`config.mk`:
```
export PLATFORM = asap7
export DESIGN_NAME = stack_ptr_ctrl
export DESIGN_NICKNAME = d
export VERILOG_FILES = /design/src/rtl/stack_ptr_ctrl.sv
export SDC_FILE = /design/constraint.sdc
export NUM_CORES = 1
export LEC_CHECK = 0
export BUFFER_PORTS_ARGS = -buffer_cell BUFx4_ASAP7_75t_R
export CELL_PAD_IN_SITES_DETAIL_PLACEMENT = 1
export CELL_PAD_IN_SITES_GLOBAL_PLACEMENT = 1
export CORE_MARGIN = 1
export CORE_UTILIZATION = 42
export CORNER = WC
export DETAILED_ROUTE_END_ITERATION = 12
export MAX_ROUTING_LAYER = M5
export PLACE_DENSITY_LB_ADDON = 0.1
export REMOVE_ABC_BUFFERS = 1
export SYNTH_ARGS = -nofsm -noshare
export SYNTH_HDL_FRONTEND = slang
export SYNTH_SLANG_ARGS = --single-unit
```
`constraint.sdc`:
```
# times in ps, capacitances in fF
create_clock -name clk -period 471 [get_ports clk]
set_clock_uncertainty 20 [all_clocks]
set_input_delay 47.1 -clock clk [delete_from_list [all_inputs] [get_ports clk]]
set_output_delay 47.1 -clock clk [all_outputs]
set_load 0.5 [all_outputs]
```
`src/rtl/stack_ptr_ctrl.sv`:
```
// Stack-pointer controller: SP register, depth counter, push/pop/load decode, full/empty and sticky fault trap.
// Optional high-water-mark output enabled by defining SP_WATERMARK_EN.
module stack_ptr_ctrl #(
    parameter int SP_W  = 5,
    parameter int DEPTH = 32,
    parameter int TOP   = 31
) (
    input  logic            clk,
    input  logic            rst,
    input  logic            push,
    input  logic            pop,
    input  logic            load,
    input  logic [SP_W-1:0] load_val,
    input  logic            clr_fault,
    output logic [SP_W-1:0] sp,
    output logic [SP_W-1:0] addr,
    output logic            we,
    output logic [SP_W:0]   count,
    output logic            full,
    output logic            empty,
    output logic            ovf,
    output logic            unf,
    output logic            fault
`ifdef SP_WATERMARK_EN
    ,
    output logic [SP_W:0]   hwm
`endif
);

    localparam logic [SP_W-1:0] TOP_V   = SP_W'(TOP);
    localparam logic [SP_W:0]   DEPTH_V = (SP_W+1)'(DEPTH);
    localparam logic [SP_W-1:0] ONE_SP  = SP_W'(1);
    localparam logic [SP_W:0]   ONE_CNT = (SP_W+1)'(1);

    typedef enum logic {RUN, FAULT} state_t;

    state_t          state_q, state_d;
    logic [SP_W-1:0] sp_q, sp_d;
    logic [SP_W:0]   count_q, count_d;
    logic            ovf_q, ovf_d;
    logic            unf_q, unf_d;
    logic            we_c;
    logic [SP_W-1:0] sp_inc, sp_dec, load_dist;
    logic            full_c, empty_c;

    assign sp_inc    = sp_q + ONE_SP;
    assign sp_dec    = sp_q - ONE_SP;
    assign load_dist = TOP_V - load_val;
    // Flags come from the counter, never from sp, so a wrapped sp cannot alias full with empty.
    assign full_c    = (count_q == DEPTH_V);
    assign empty_c   = (count_q == '0);

    always_comb begin
        state_d = state_q;
        sp_d    = sp_q;
        count_d = count_q;
        ovf_d   = ovf_q;
        unf_d   = unf_q;
        addr    = sp_q;
        we_c    = 1'b0;
        if (state_q == RUN) begin
            if (load) begin
                addr = load_val;
                if ({1'b0, load_dist} <= DEPTH_V) begin
                    sp_d    = load_val;
                    count_d = {1'b0, load_dist};
                end else begin
                    ovf_d   = 1'b1;
                    state_d = FAULT;
                end
            end else if (push && pop) begin
                // Replace-top: rewrite the most recent entry in place.
                addr = sp_inc;
                if (empty_c) begin
                    unf_d   = 1'b1;
                    state_d = FAULT;
                end else begin
                    we_c = 1'b1;
                end
            end else if (push) begin
                if (full_c) begin
                    ovf_d   = 1'b1;
                    state_d = FAULT;
                end else begin
                    we_c    = 1'b1;
                    sp_d    = sp_dec;
                    count_d = count_q + ONE_CNT;
                end
            end else if (pop) begin
                addr = sp_inc;
                if (empty_c) begin
                    unf_d   = 1'b1;
                    state_d = FAULT;
                end else begin
                    sp_d    = sp_inc;
                    count_d = count_q - ONE_CNT;
                end
            end
        end else if (clr_fault) begin
            state_d = RUN;
            ovf_d   = 1'b0;
            unf_d   = 1'b0;
        end
    end

    always_ff @(posedge clk or posedge rst) begin
        if (rst) begin
            state_q <= RUN;
            sp_q    <= TOP_V;
            count_q <= '0;
            ovf_q   <= 1'b0;
            unf_q   <= 1'b0;
        end else begin
            state_q <= state_d;
            sp_q    <= sp_d;
            count_q <= count_d;
            ovf_q   <= ovf_d;
            unf_q   <= unf_d;
        end
    end

`ifdef SP_WATERMARK_EN
    // count only rises on an accepted push or load, so tracking max(next count) covers both.
    logic [SP_W:0] hwm_q, hwm_d;

    always_comb begin
        hwm_d = hwm_q;
        if (count_d > hwm_q) hwm_d = count_d;
    end

    always_ff @(posedge clk or posedge rst) begin
        if (rst) hwm_q <= '0;
        else     hwm_q <= hwm_d;
    end

    assign hwm = hwm_q;
`endif

    assign sp    = sp_q;
    assign count = count_q;
    assign we    = we_c & ~rst;
    assign full  = full_c;
    assign empty = empty_c;
    assign ovf   = ovf_q;
    assign unf   = unf_q;
    assign fault = (state_q == FAULT);

endmodule

```
After elaboration in Yosys (flattened, before gate mapping)
Index checks and enable logic that the tools add are counted.
{"block": "totals", "input_bits": 11, "wordCells": 73, "ff_bits": 14, "out_inout_bits": 22}
{"block": "op_classes", "n_reduce_logical": 9, "n_mux": 43, "bitwise": 3, "n_eq_ne": 8, "addsub": 5}
{"cell": "two-way mux 5 bit", "n": 11}
{"cell": "two-way mux 6 bit", "n": 6}
{"cell": "two-way mux 1 bit", "n": 26}
{"cell": "AND reduction 5 bit", "n": 2}
{"cell": "adder 6 x 1 -> 6 bit (second input constant)", "n": 1}
{"cell": "== test 6 bit (second input constant)", "n": 1}
{"cell": "zero test 6 bit", "n": 1}
{"cell": "inequality test 2 bit (second input constant)", "n": 3}
{"cell": "inequality test 3 bit (second input constant)", "n": 2}
{"cell": "nonzero test 3 bit", "n": 2}
{"cell": "subtractor 6 x 1 -> 6 bit (second input constant)", "n": 1}
{"cell": "adder 5 x 1 -> 5 bit (second input constant)", "n": 1}
{"cell": "subtractor 5 x 1 -> 5 bit (second input constant)", "n": 1}
{"cell": "subtractor 5 bit (first input constant)", "n": 1}
{"cell": "AND reduction 4 bit", "n": 1}
{"cell": "nonzero test 2 bit", "n": 2}
{"cell": "inequality test 3 x 1 -> 1 bit (second input constant)", "n": 1}
{"cell": "inequality test 2 x 1 -> 1 bit (second input constant)", "n": 1}
{"cell": "inverter 1 bit", "n": 2}
{"cell": "bitwise AND 1 bit", "n": 1}
{"cell": "logical AND 1 bit", "n": 1}

Logic depth before layout (Yosys ltp)
Gate-level depths: netlist (run 1).
{"block": "depth", "ltp_word": 7, "depth_mapped": 8, "mapped_depth_nobuf": 6}

Worst setup path after synthesis (run 1)
No wires, ideal clock.
{"block": "synth_path", "kind": "flip-flop to flip-flop", "startpoint": "reg count_q[0] (netlist: count[0])", "endpoint": "reg count_q[1] (netlist: count[1])", "slack_ps": 45.4, "t_required_ps": 416.9, "setup_time_ps": 34.1, "path_stages_with_launch": 8, "arrival_time_ps": 371.5, "n_path_buf": 2, "period_less_slack_ps": 425.6, "cell_sequence": "DFFASRHQNx1 > AND5x2 > AOI21x1 > OA21x2 > BUFx6f > BUFx6f > NAND2x1 > OA21x2"}
{"block": "synth_between", "elab_chain_len": 6, "word_cells_on_any_way": 13}
{"element": "start: declaration", "line_no": "39", "source": "logic [SP_W:0] count_q, count_d;"}
{"element": "start signal: assignment", "line_no": "116", "source": "count_q <= count_d;"}
{"element": "subtractor 6 x 1 -> 6 bit", "line_no": "96", "source": "count_d = count_q - ONE_CNT;"}
{"element": "two-way mux 6 bit", "line_no": "91", "source": "if (empty_c) begin"}
{"element": "two-way mux 6 bit", "line_no": "89", "source": "end else if (pop) begin"}
{"element": "two-way mux 6 bit", "line_no": "80", "source": "end else if (push) begin"}
{"element": "two-way mux 6 bit", "line_no": "71", "source": "end else if (push && pop) begin"}
{"element": "two-way mux 6 bit", "line_no": "62", "source": "if (load) begin"}
Parallel ways exist; a longest one is shown, timed or not. The select of a mux whose other input is x is not followed.
A chain may end at the register's enable or synchronous reset.

Worst setup path after layout (run 1)
{"block": "layout_path", "startpoint": "reg sp_q[1] (netlist: sp[1])", "endpoint": "out addr[2]"}
{"block": "layout_between", "elab_chain_len": 6}
{"element": "start: declaration", "line_no": "38", "source": "logic [SP_W-1:0] sp_q, sp_d;"}
{"element": "start signal: assignment", "line_no": "115", "source": "sp_q <= sp_d;"}
{"element": "adder 5 x 1 -> 5 bit (*)", "line_no": "46", "source": "assign sp_inc = sp_q + ONE_SP;"}
{"element": "two-way mux 5 bit", "line_no": "89"}
{"element": "two-way mux 5 bit", "line_no": "80"}
{"element": "two-way mux 5 bit (*)", "line_no": "71"}
{"element": "two-way mux 5 bit (*)", "line_no": "62"}
{"element": "two-way mux 5 bit (*)", "line_no": "61", "source": "if (state_q == RUN) begin"}
{"element": "end: declaration", "line_no": "16", "source": "output logic [SP_W-1:0] addr,"}
Every way passes the cells marked *; elsewhere a longest branch is shown, timed or not.

==> flow_summary.yaml, run 1 <==
layout:
  fillers: 335
  syn2layout_area_growth_pct: 34.77
  drive_gt1_share_pct: 38.21
  layout_commonest_cell: "BUFx4"
  post-route-util_pct: 58.64
  finalNonFillerCells: 260
  nets: 225
  final_area_sq_um: 25.03
  insertedDiodeCount: 0
  layout_common_cells: "BUFx4 (30), BUFx2 (23), INVx1 (22)"
run_status:
  outcome: "completed"
sta:
  clock.fmax_mhz: 2159
  slew_headroom_pct: 61.60
  setup_viol: 0
  finalCritPeriodShare_pct: 98.35
  slew_violations: 0
  hold_viol: 0
  rsz0062_at_grt: "yes"
  period_needed_ps: 463.2
  worst_slew_pin_slew_ps: 122.9
synth:
  ys_ff_latch: 14
  yosysSeqAreaShare_pct: 28.57
  syn_area_sq_um: 18.58
  yosys_warnings: 1
  synth.avg_cell_area_sq_um: 0.1222
  synthCells: 152
  ys_types: 30
critical_path:
  crit_path_end_kind: "output port"
  critPathSlowestCell: "DFFASRHQNx1"
  cp_common_cell: "AO21x1"
  path_cells: "BUFx2 -> NOR2x2 -> AND4x1 -> AO21x1 -> AO21x1 -> BUFx4f"
  startpoint_type: "flip-flop"
  crit_required_ps: 404
  max_stage_delay_ps: 128
  cp.arrival_ps: 396
  critPathKind: "reg2out"
  path_max_fanout: 5
floorplan:
  die_h_um: 8.650
  std_cell_rows: 24
  fp.coreArea_sq_um: 42.69
  die_w_um: 8.650
  start_util_pct: 43.51
  die-area_sq_um: 74.82
  ios: 33
clock_network:
  h-tree-depth: 1
  cts_tree: "done"
  clock_sinks: 14
  ctsRootBufferMaster: "BUFx2"
  clock_latency_ps: 65
  cts_buffers: 3
  cts.clk_slew.worst_paths_ps: 44
  clockBufferDepth: 2
route:
  drt_iter0_markers: 12
  drt_pre_antenna_iters: 2
  wl_per_cell_um: 1.912
  num_vias: 1670
  detail-route-antenna-nets: 0
  routed_wl_um: 497
  via_per_inst: 6.423
  drc: 0
power_and_ir_drop:
  worst_ir_drop_vdd_v: 0.001181
  p_per_area_nw_per_um2: 6369
  p_total_uw: 159.4
  leakage_uw: 0.2648
grt:
  grt_pass1_vias: 1683
  grt_pass1_wl_um: 805
  grtUsageTotal_pct: 10.98
  grt_max_degree: 20
  gr-total-overflow: 0
place:
  dp_hpwl_um: 386.4
  dpl_cell_area_sq_um: 23.72
  dp.cells: 245
  port_buffers: 32
  gp_congestion: 0.5697
min_path:
  worst_hold_path_type: "in2reg"
flow_run:
  max_cap_viol_count: 0
==> metal layers <==
metal / wire [um] / up-vias / share of wire, % / GRT usage [%]
M7: 0 / - / 0 / -
M6: 0 / 0 / 0 / -
M5: 11 / 0 / 2.2 / 2.509
M4: 32 / 15 / 6.4 / 1.742
M3: 262 / 81 / 53 / 18.16
M2: 191 / 939 / 38 / 18.20
M1: - / 635 / - / -
==> timing repair <==
action | 4_1_cts | 5_1_grt
setup buffers | 5 | 5
endpoints found under the hold margin | 0 | 1
pin swaps | 1 | 3
setup endpoints to repair | 3 | 4
hold buffers | 0 | 1
resized for setup | 2 | 3
==> cell usage after synthesis <==
| cell | instances | share of area (%) |
|---|---|---|
| INVx1 | 22 | 5.2 |
| AND4x1 | 10 | 5.5 |
| OR3x1 | 3 | 1.4 |
| XOR2x2 | 1 | 0.86 |
| BUFx3 | 1 | 0.47 |
| TIEHIx1 | 1 | 0.24 |
| NAND2x1 | 2 | 0.94 |
| AO32x1 | 4 | 2.5 |
| XNOR2x2 | 3 | 2.6 |
| AO21x1 | 18 | 8.5 |
| OAI21x1 | 8 | 5.0 |
| OA211x2 | 3 | 1.9 |
| AND3x1 | 8 | 3.8 |
| AOI21x1 | 8 | 5.0 |
| AND2x2 | 8 | 3.8 |
| BUFx2 | 9 | 3.5 |
| OR2x2 | 1 | 0.47 |
| FAx1 | 1 | 1.1 |
| OA21x2 | 4 | 2.2 |
| NOR2x1 | 7 | 3.3 |
| AO221x1 | 1 | 0.78 |
| AND5x2 | 1 | 1.6 |
| OAI22x1 | 1 | 0.78 |
| DFFASRHQNx1 | 14 | 29 |
| BUFx6f | 2 | 1.6 |
| AOI22x1 | 2 | 1.6 |
| XNOR2x1 | 1 | 0.94 |
| NAND3x1 | 1 | 0.86 |
| NOR3x1 | 1 | 0.86 |
| AO22x1 | 6 | 4.2 |
==> report_power, final <==
part	internal, uW	switching, uW	total (uW)
Combinational	52.2	40.8	93.2
Sequential	36.2	9.31	45.5
Clock	10.7	10.1	20.8
Total	99.0	60.1	159
==> cell families after synthesis <==
logic type | count (synthesis) | share of synthesized area, %
DFF | 14 | 28.57
and+or+nand+nor | 42 | 22.45
other | 1 | 0.2355
xor gates and xnor gates | 5 | 4.396
adders and majority gates | 1 | 1.099
buffers and inverters | 34 | 10.75
AOI/OAI and AO/OA | 55 | 32.50
==> through the flow <==
stage | worst slack (ps) | hold WS, ps | setup TNS (ps)
floorplan | 24.71 | 39.41 | 0
CTS | 1.923 | 0.4939 | 0
finish | 7.750 | 6.793 | 0
global route | -1.800 | 2.742 | -1.800
detailed placement | 54.19 | 62.65 | 0
global placement | 56.38 | 62.58 | 0
==> state kept, by name, indices dropped and copies added (netlist names) <==
register and cells:
sp 5, count 6, unf 1, fault 1
ovf 1
==> path summary, 6_finish.rpt <==
kind,slack [ps],startpoint,cells past startpoint,end
setup reg to reg,52,count[0]$_DFFE_PP0P_,6,sp[4]$_DFFE_PP1P_
max in group asynchronous,341,rst,3,sp[2]$_DFFE_PP1P_
hold reg to reg,61,ovf$_DFFE_PP0P_,1,ovf$_DFFE_PP0P_
min in group asynchronous,22,rst,3,count[5]$_DFFE_PP0P_
setup / recovery,8,sp[1]$_DFFE_PP1P_,6,addr[2]
hold / removal,7,clr_fault,3,unf$_DFFE_PP0P_
==> worst max-delay path, delay by kind of cell (launching register included) <==
kind	cells	cell delay [ps]
DFF	1	128
buffers and inverters	2	79
and+or+nand+nor	2	66
AOI/OAI and AO/OA	2	57
==> cell type report <==
type | count | area [sq um] | share of cell area [%]
well taps | 48 | 1.400 | 5.591
flip-flops and latches | 14 | 5.307 | 21.20
tie cells | 14 | 0.6124 | 2.446
multi-input cells | 103 | 11.28 | 45.08
clock buffers | 4 | 0.3937 | 1.573
repair buffers | 55 | 5.074 | 20.27
inverters | 22 | 0.9623 | 3.844
Note: power is estimated with default switching activity, not from simulation.
==> run 2, diff against run 1 <==
Settings changed: CORE_UTILIZATION 42 to 23.
==> run 2 against run 1 <==
Against the previous run:
- sequential share of layout area fell by 0.18 points
- die area rose by 61%
- global-route usage fell by 4.0 points
- combinational power fell by 2%
- sequential cell count did not move
- largest power group unchanged
- critical path type unchanged
- highest routed layer unchanged
- worst hold slack got worse by 4.2 ps
- largest cell class unchanged
- final cell count rose by 5.0%
- sequential power fell by 4%
- critical path depth did not move
- total power fell by 2.0%
==> flow_summary.yaml, run 2 (synthesis results as in run 1) <==
route:
  wl_m2_um: 230
  drt_iter0_markers: 53
  detail-route-antenna-nets: 0
  drt_pre_antenna_iters: 3
  route.m3.wl_um: 250
  num_vias: 1662
  wl_per_cell_um: 1.945
  drc: 0
  routed_wl_um: 531
  wl_m4_um: 27
  via_per_inst: 6.088
layout:
  largest_reg_flops: 6
  nets: 222
  drive_gt1_share_pct: 37.32
  syn2layout_area_growth_pct: 35.95
  layout_common_cells: "BUFx4 (31), INVx1 (21), AO21x1 (18), BUFx2 (18)"
  insertedDiodeCount: 0
  layout_commonest_cell: "BUFx4"
min_path:
  min-delay-start: "load_val[4]"
  holdPathStages: 3
  min_to: "sp[4]$_DFFE_PP1P_"
  worst_hold_path_type: "in2reg"
critical_path:
  crit_required_ps: 404
  crit_path_end_kind: "output port"
  reg2reg_from: "sp[1]$_DFFE_PP1P_"
  cp.arrival_ps: 390
  path_max_fanout: 3
  reg2reg_to: "sp[4]$_DFFE_PP1P_"
  startpoint_type: "flip-flop"
  critPathKind: "reg2out"
  rr_worst_depth: 7
  rrSetupSlack_ps: 42
power_and_ir_drop:
  p_per_area_nw_per_um2: 6191
  leakage_uw: 0.2618
  worst_ir_drop_vdd_v: 0.001229
sta:
  clock.fmax_mhz: 2190
  setup_viol: 0
  hold_viol: 0
  rsz0062_at_grt: "no"
  finalCritPeriodShare_pct: 96.94
  period_needed_ps: 456.6
  finalWorstSetupSlack_ps: 14.39
  slew_violations: 0
  setup_tns_ps: 0
  slew_headroom_pct: 53.92
  worst_slew_pin_slew_ps: 147.4
clock_network:
  cts_buffers: 3
  clock_sinks: 14
  cts_tree: "done"
  clockBufferDepth: 2
  holdBufCountCts: 0
  cts.clk_slew.worst_paths_ps: 47
  ctsRootBufferMaster: "BUFx2"
  clock_latency_ps: 66
  h-tree-depth: 1
floorplan:
  fp.coreArea_sq_um: 76.98
  ios: 33
  die-area_sq_um: 120.7
  die_h_um: 10.99
  start_util_pct: 24.13
  die_w_um: 10.99
  std_cell_rows: 32
grt:
  grt_max_degree: 28
  grt_pass1_wl_um: 822
  grt_pass1_vias: 1618
  gr-total-overflow: 0
  grtUsageTotal_pct: 7.024
place:
  gp_congestion: 0.5796
  dp_slack_ps: 37.10
  port_buffers: 32
  dp_hpwl_um: 407.5
flow_run:
  max_cap_viol_count: 0
run_status:
  outcome: "completed"
run 2: changes by cell type in the layout (fill, tap and decap cells not counted):
cell	change
NOR2x2	-1
BUFx4	+1
BUFx4f	-1
INVx1	-1
BUFx2	-5
INVx2	+1
NOR2x1	+1
BUFx3	+2
run 2: per-stage QoR:
stage,total power [uW],area (sq um),utilization (%),std cells,hold slack [ps]
after floorplan,96.54,18.11,-,153,39.41
after global placement,130.4,24.13,31.34,260,61.96
after detailed placement,131.0,24.13,31.34,260,65.32
after CTS,155.8,24.92,32.37,269,1.850
after global routing,162.9,25.25,32.80,273,2.071
final,156.3,25.25,32.80,273,2.582
run 2: cell type report:
type                    instances  area, sq um
repair buffers                 52        4.870
tie cells                      14       0.6124
fillers                       464        51.73
clock buffers                   4       0.3937
multi-input cells             103        11.23
flip-flops and latches         14        5.307
inverters                      22       0.9769
well taps                      64        1.866
run 2: per-layer routing:
metal | part of all wire, % | global-route usage (%) | vias up
M7 | 0 | - | -
M6 | 0 | - | 0
M5 | 4.3 | 2.092 | 0
M4 | 5.1 | 1.421 | 23
M3 | 47 | 10.15 | 64
M2 | 43 | 12.72 | 945
M1 | - | - | 630
run 2: power breakdown:
part           internal, uW  switching (uW)  total, uW
combinational          50.7            40.8       91.7
sequential             36.1            7.57       43.8
clock                  10.7            10.2       20.9
total                  97.5            58.5        156
run 2: what timing repair did:
item,in CTS,in global routing
cloned,0,0
setup endpoints to repair,4,3
setup buffers,5,4
pin swaps,0,1
gates resized for setup,0,3
run 2: worst max path at each step:
stage	depth (start not counted)	slack [ps]	endpoint	start
global route	6	4	addr[2]	sp[0]$_DFFE_PP1P_
finish	6	14	addr[2]	sp[0]$_DFFE_PP1P_
global placement	6	46	sp[4]$_DFFE_PP1P_	count[0]$_DFFE_PP0P_
CTS	6	3	addr[4]	sp[3]$_DFFE_PP1P_
detailed placement	6	37	sp[4]$_DFFE_PP1P_	count[0]$_DFFE_PP0P_
floorplan	5	25	count[0]$_DFFE_PP0P_	count[0]$_DFFE_PP0P_
run 2: worst max-delay path, cell delays in order, from the launching register on:
cell,delay [ps]
DFFASRHQNx1,119
BUFx3,45
NOR2x1,25
AND4x1,48
AO21x1,25
AO21x1,28
BUFx4,33
==> run 3, diff against run 2 <==
--- a/config.mk
+++ b/config.mk
@@ -17,2 +17,3 @@
 export REMOVE_ABC_BUFFERS = 1
+export SKIP_LAST_GASP = 1
 export SYNTH_ARGS = -nofsm -noshare
--- a/constraint.sdc
+++ b/constraint.sdc
@@ -5,2 +5,2 @@
 set_output_delay 47.1 -clock clk [all_outputs]
-set_load 0.5 [all_outputs]
+set_load 1 [all_outputs]
==> run 3 against run 2 <==
Against the previous run:
- clock power barely moved
- first-iteration DRC count down 9.4%
- worst hold slack better by 0.67 ps
- critical path type unchanged
- critical endpoint is now addr[4]
==> flow_summary.yaml, run 3 (synthesis results as in run 1) <==
sta:
  slew_headroom_pct: 54.15
  setup_viol: 0
  period_needed_ps: 462.0
  worst_slew_pin_slew_ps: 146.7
  finalCritPeriodShare_pct: 98.09
  clock.fmax_mhz: 2164
  rsz0062_at_grt: "yes"
  slew_violations: 0
  setup_tns_ps: 0
  hold_viol: 0
  finalWorstSetupSlack_ps: 8.975
route:
  routed_wl_um: 531
  via_per_inst: 6.084
  drc: 0
  wl_m2_um: 225
  drt_pre_antenna_iters: 3
  num_vias: 1661
  detail-route-antenna-nets: 0
  wl_per_cell_um: 1.945
  drt_iter0_markers: 48
  wl_m4_um: 33
  route.m3.wl_um: 248
place:
  dp_slack_ps: 37.10
  gp_congestion: 0.5796
  port_buffers: 32
  dp_hpwl_um: 407.5
layout:
  drive_gt1_share_pct: 36.84
  nets: 222
  largest_reg_flops: 6
  layout_commonest_cell: "BUFx4"
  syn2layout_area_growth_pct: 35.63
  layout_common_cells: "BUFx4 (32), INVx1 (22), BUFx2 (20)"
  insertedDiodeCount: 0
power_and_ir_drop:
  switching_power_uw: 60.33
  p_sw_share_pct: 38.29
  leakage_uw: 0.2603
  p_comb_share_pct: 59.1
  p_int_uw: 96.99
  pwr-share-clk_pct: 13.3
  worst_ir_drop_vdd_v: 0.001222
  p_per_area_nw_per_um2: 6255
  seqPwrFrac_pct: 27.6
floorplan:
  start_util_pct: 24.13
  die_w_um: 10.99
  die_h_um: 10.99
  die-area_sq_um: 120.7
  fp.coreArea_sq_um: 76.98
  ios: 33
  std_cell_rows: 32
clock_network:
  clockBufferDepth: 2
  cts_buffers: 3
  clock_latency_ps: 66
  clock_sinks: 14
  cts.clk_slew.worst_paths_ps: 48
  ctsRootBufferMaster: "BUFx2"
  h-tree-depth: 1
  cts_tree: "done"
critical_path:
  crit_required_ps: 404
  startpoint_type: "flip-flop"
  cp.arrival_ps: 395
  reg2reg_from: "count[0]$_DFFE_PP0P_"
  rrSetupSlack_ps: 40
  path_max_fanout: 5
  crit_path_end_kind: "output port"
  reg2reg_to: "count[4]$_DFFE_PP0P_"
  critPathKind: "reg2out"
  rr_worst_depth: 7
grt:
  grtUsageTotal_pct: 7.024
  grt_pass1_wl_um: 822
  grt_max_degree: 28
  grt_pass1_vias: 1618
  gr-total-overflow: 0
min_path:
  min_to: "sp[4]$_DFFE_PP1P_"
  min-delay-start: "load_val[4]"
  worst_hold_path_type: "in2reg"
  holdPathStages: 3
flow_run:
  max_cap_viol_count: 0
run_status:
  outcome: "completed"
## run 3: cell count changes in the layout (fill, tap and decap cells not counted)
cell / change
BUFx2: +2
BUFx3: -2
BUFx4: +1
BUFx4f: -1
INVx1: +1
INVx2: -1
## run 3: metal layers
metal / part of all wire, % / global-route usage, %
M3: 47 / 10.15
M6: 0 / -
M5: 4.5 / 2.092
M7: 0 / -
M2: 42 / 12.72
M4: 6.2 / 1.421
## run 3: worst max path at each step
stage                                 to  cells after the start                  from
global placement       sp[4]$_DFFE_PP1P_                      6  count[0]$_DFFE_PP0P_
global route                     addr[4]                      6     sp[0]$_DFFE_PP1P_
finish                           addr[4]                      6     sp[0]$_DFFE_PP1P_
floorplan           count[0]$_DFFE_PP0P_                      5  count[0]$_DFFE_PP0P_
CTS                              addr[4]                      6     sp[3]$_DFFE_PP1P_
detailed placement     sp[4]$_DFFE_PP1P_                      6  count[0]$_DFFE_PP0P_
## run 3: layout make-up
class	count	area (sq um)
clock buffer	4	0.3937
timing repair buffer	52	4.826
multi-input combinational	103	11.23
fill	465	51.79
inverter	22	0.9623
sequential	14	5.307
tap	64	1.866
tie	14	0.6124
## run 3: timing repair
item	CTS	global route
setup buffers	5	4
cloned	0	0
hold buffers	0	0
setup endpoints to repair	4	3
resized for setup	0	0
## run 3: power groups by stage
| stage | logic [uW] | registers [uW] | clock network (uW) |
|---|---|---|---|
| floorplan | 48.2 | 50.5 | 0 |
| global placement | 84.6 | 48.0 | 0 |
| detailed placement | 84.8 | 48.3 | 0 |
| CTS | 92.6 | 44.0 | 21.0 |
| global route | 98.3 | 44.3 | 21.7 |
| finish | 93.1 | 43.6 | 20.9 |
## run 3: metrics by stage
step / utilization [%] / instances / power (uW) / instance area (sq um) / hold WS, ps
after global routing: 32.73 / 273 / 164.3 / 25.19 / 2.071
final: 32.73 / 273 / 157.6 / 25.19 / 3.253
after global placement: 31.34 / 260 / 132.6 / 24.13 / 61.96
after floorplan: - / 153 / 98.68 / 18.11 / 39.41
after detailed placement: 31.34 / 260 / 133.1 / 24.13 / 65.32
after CTS: 32.35 / 269 / 157.7 / 24.90 / 1.850
## run 3: critical path: stages, from the launching register on
cell	delay (ps)
DFFASRHQNx1	118
NOR3x1	45
AND2x2	44
AO21x1	31
AOI21x1	14
AO21x1	36
BUFx4	40
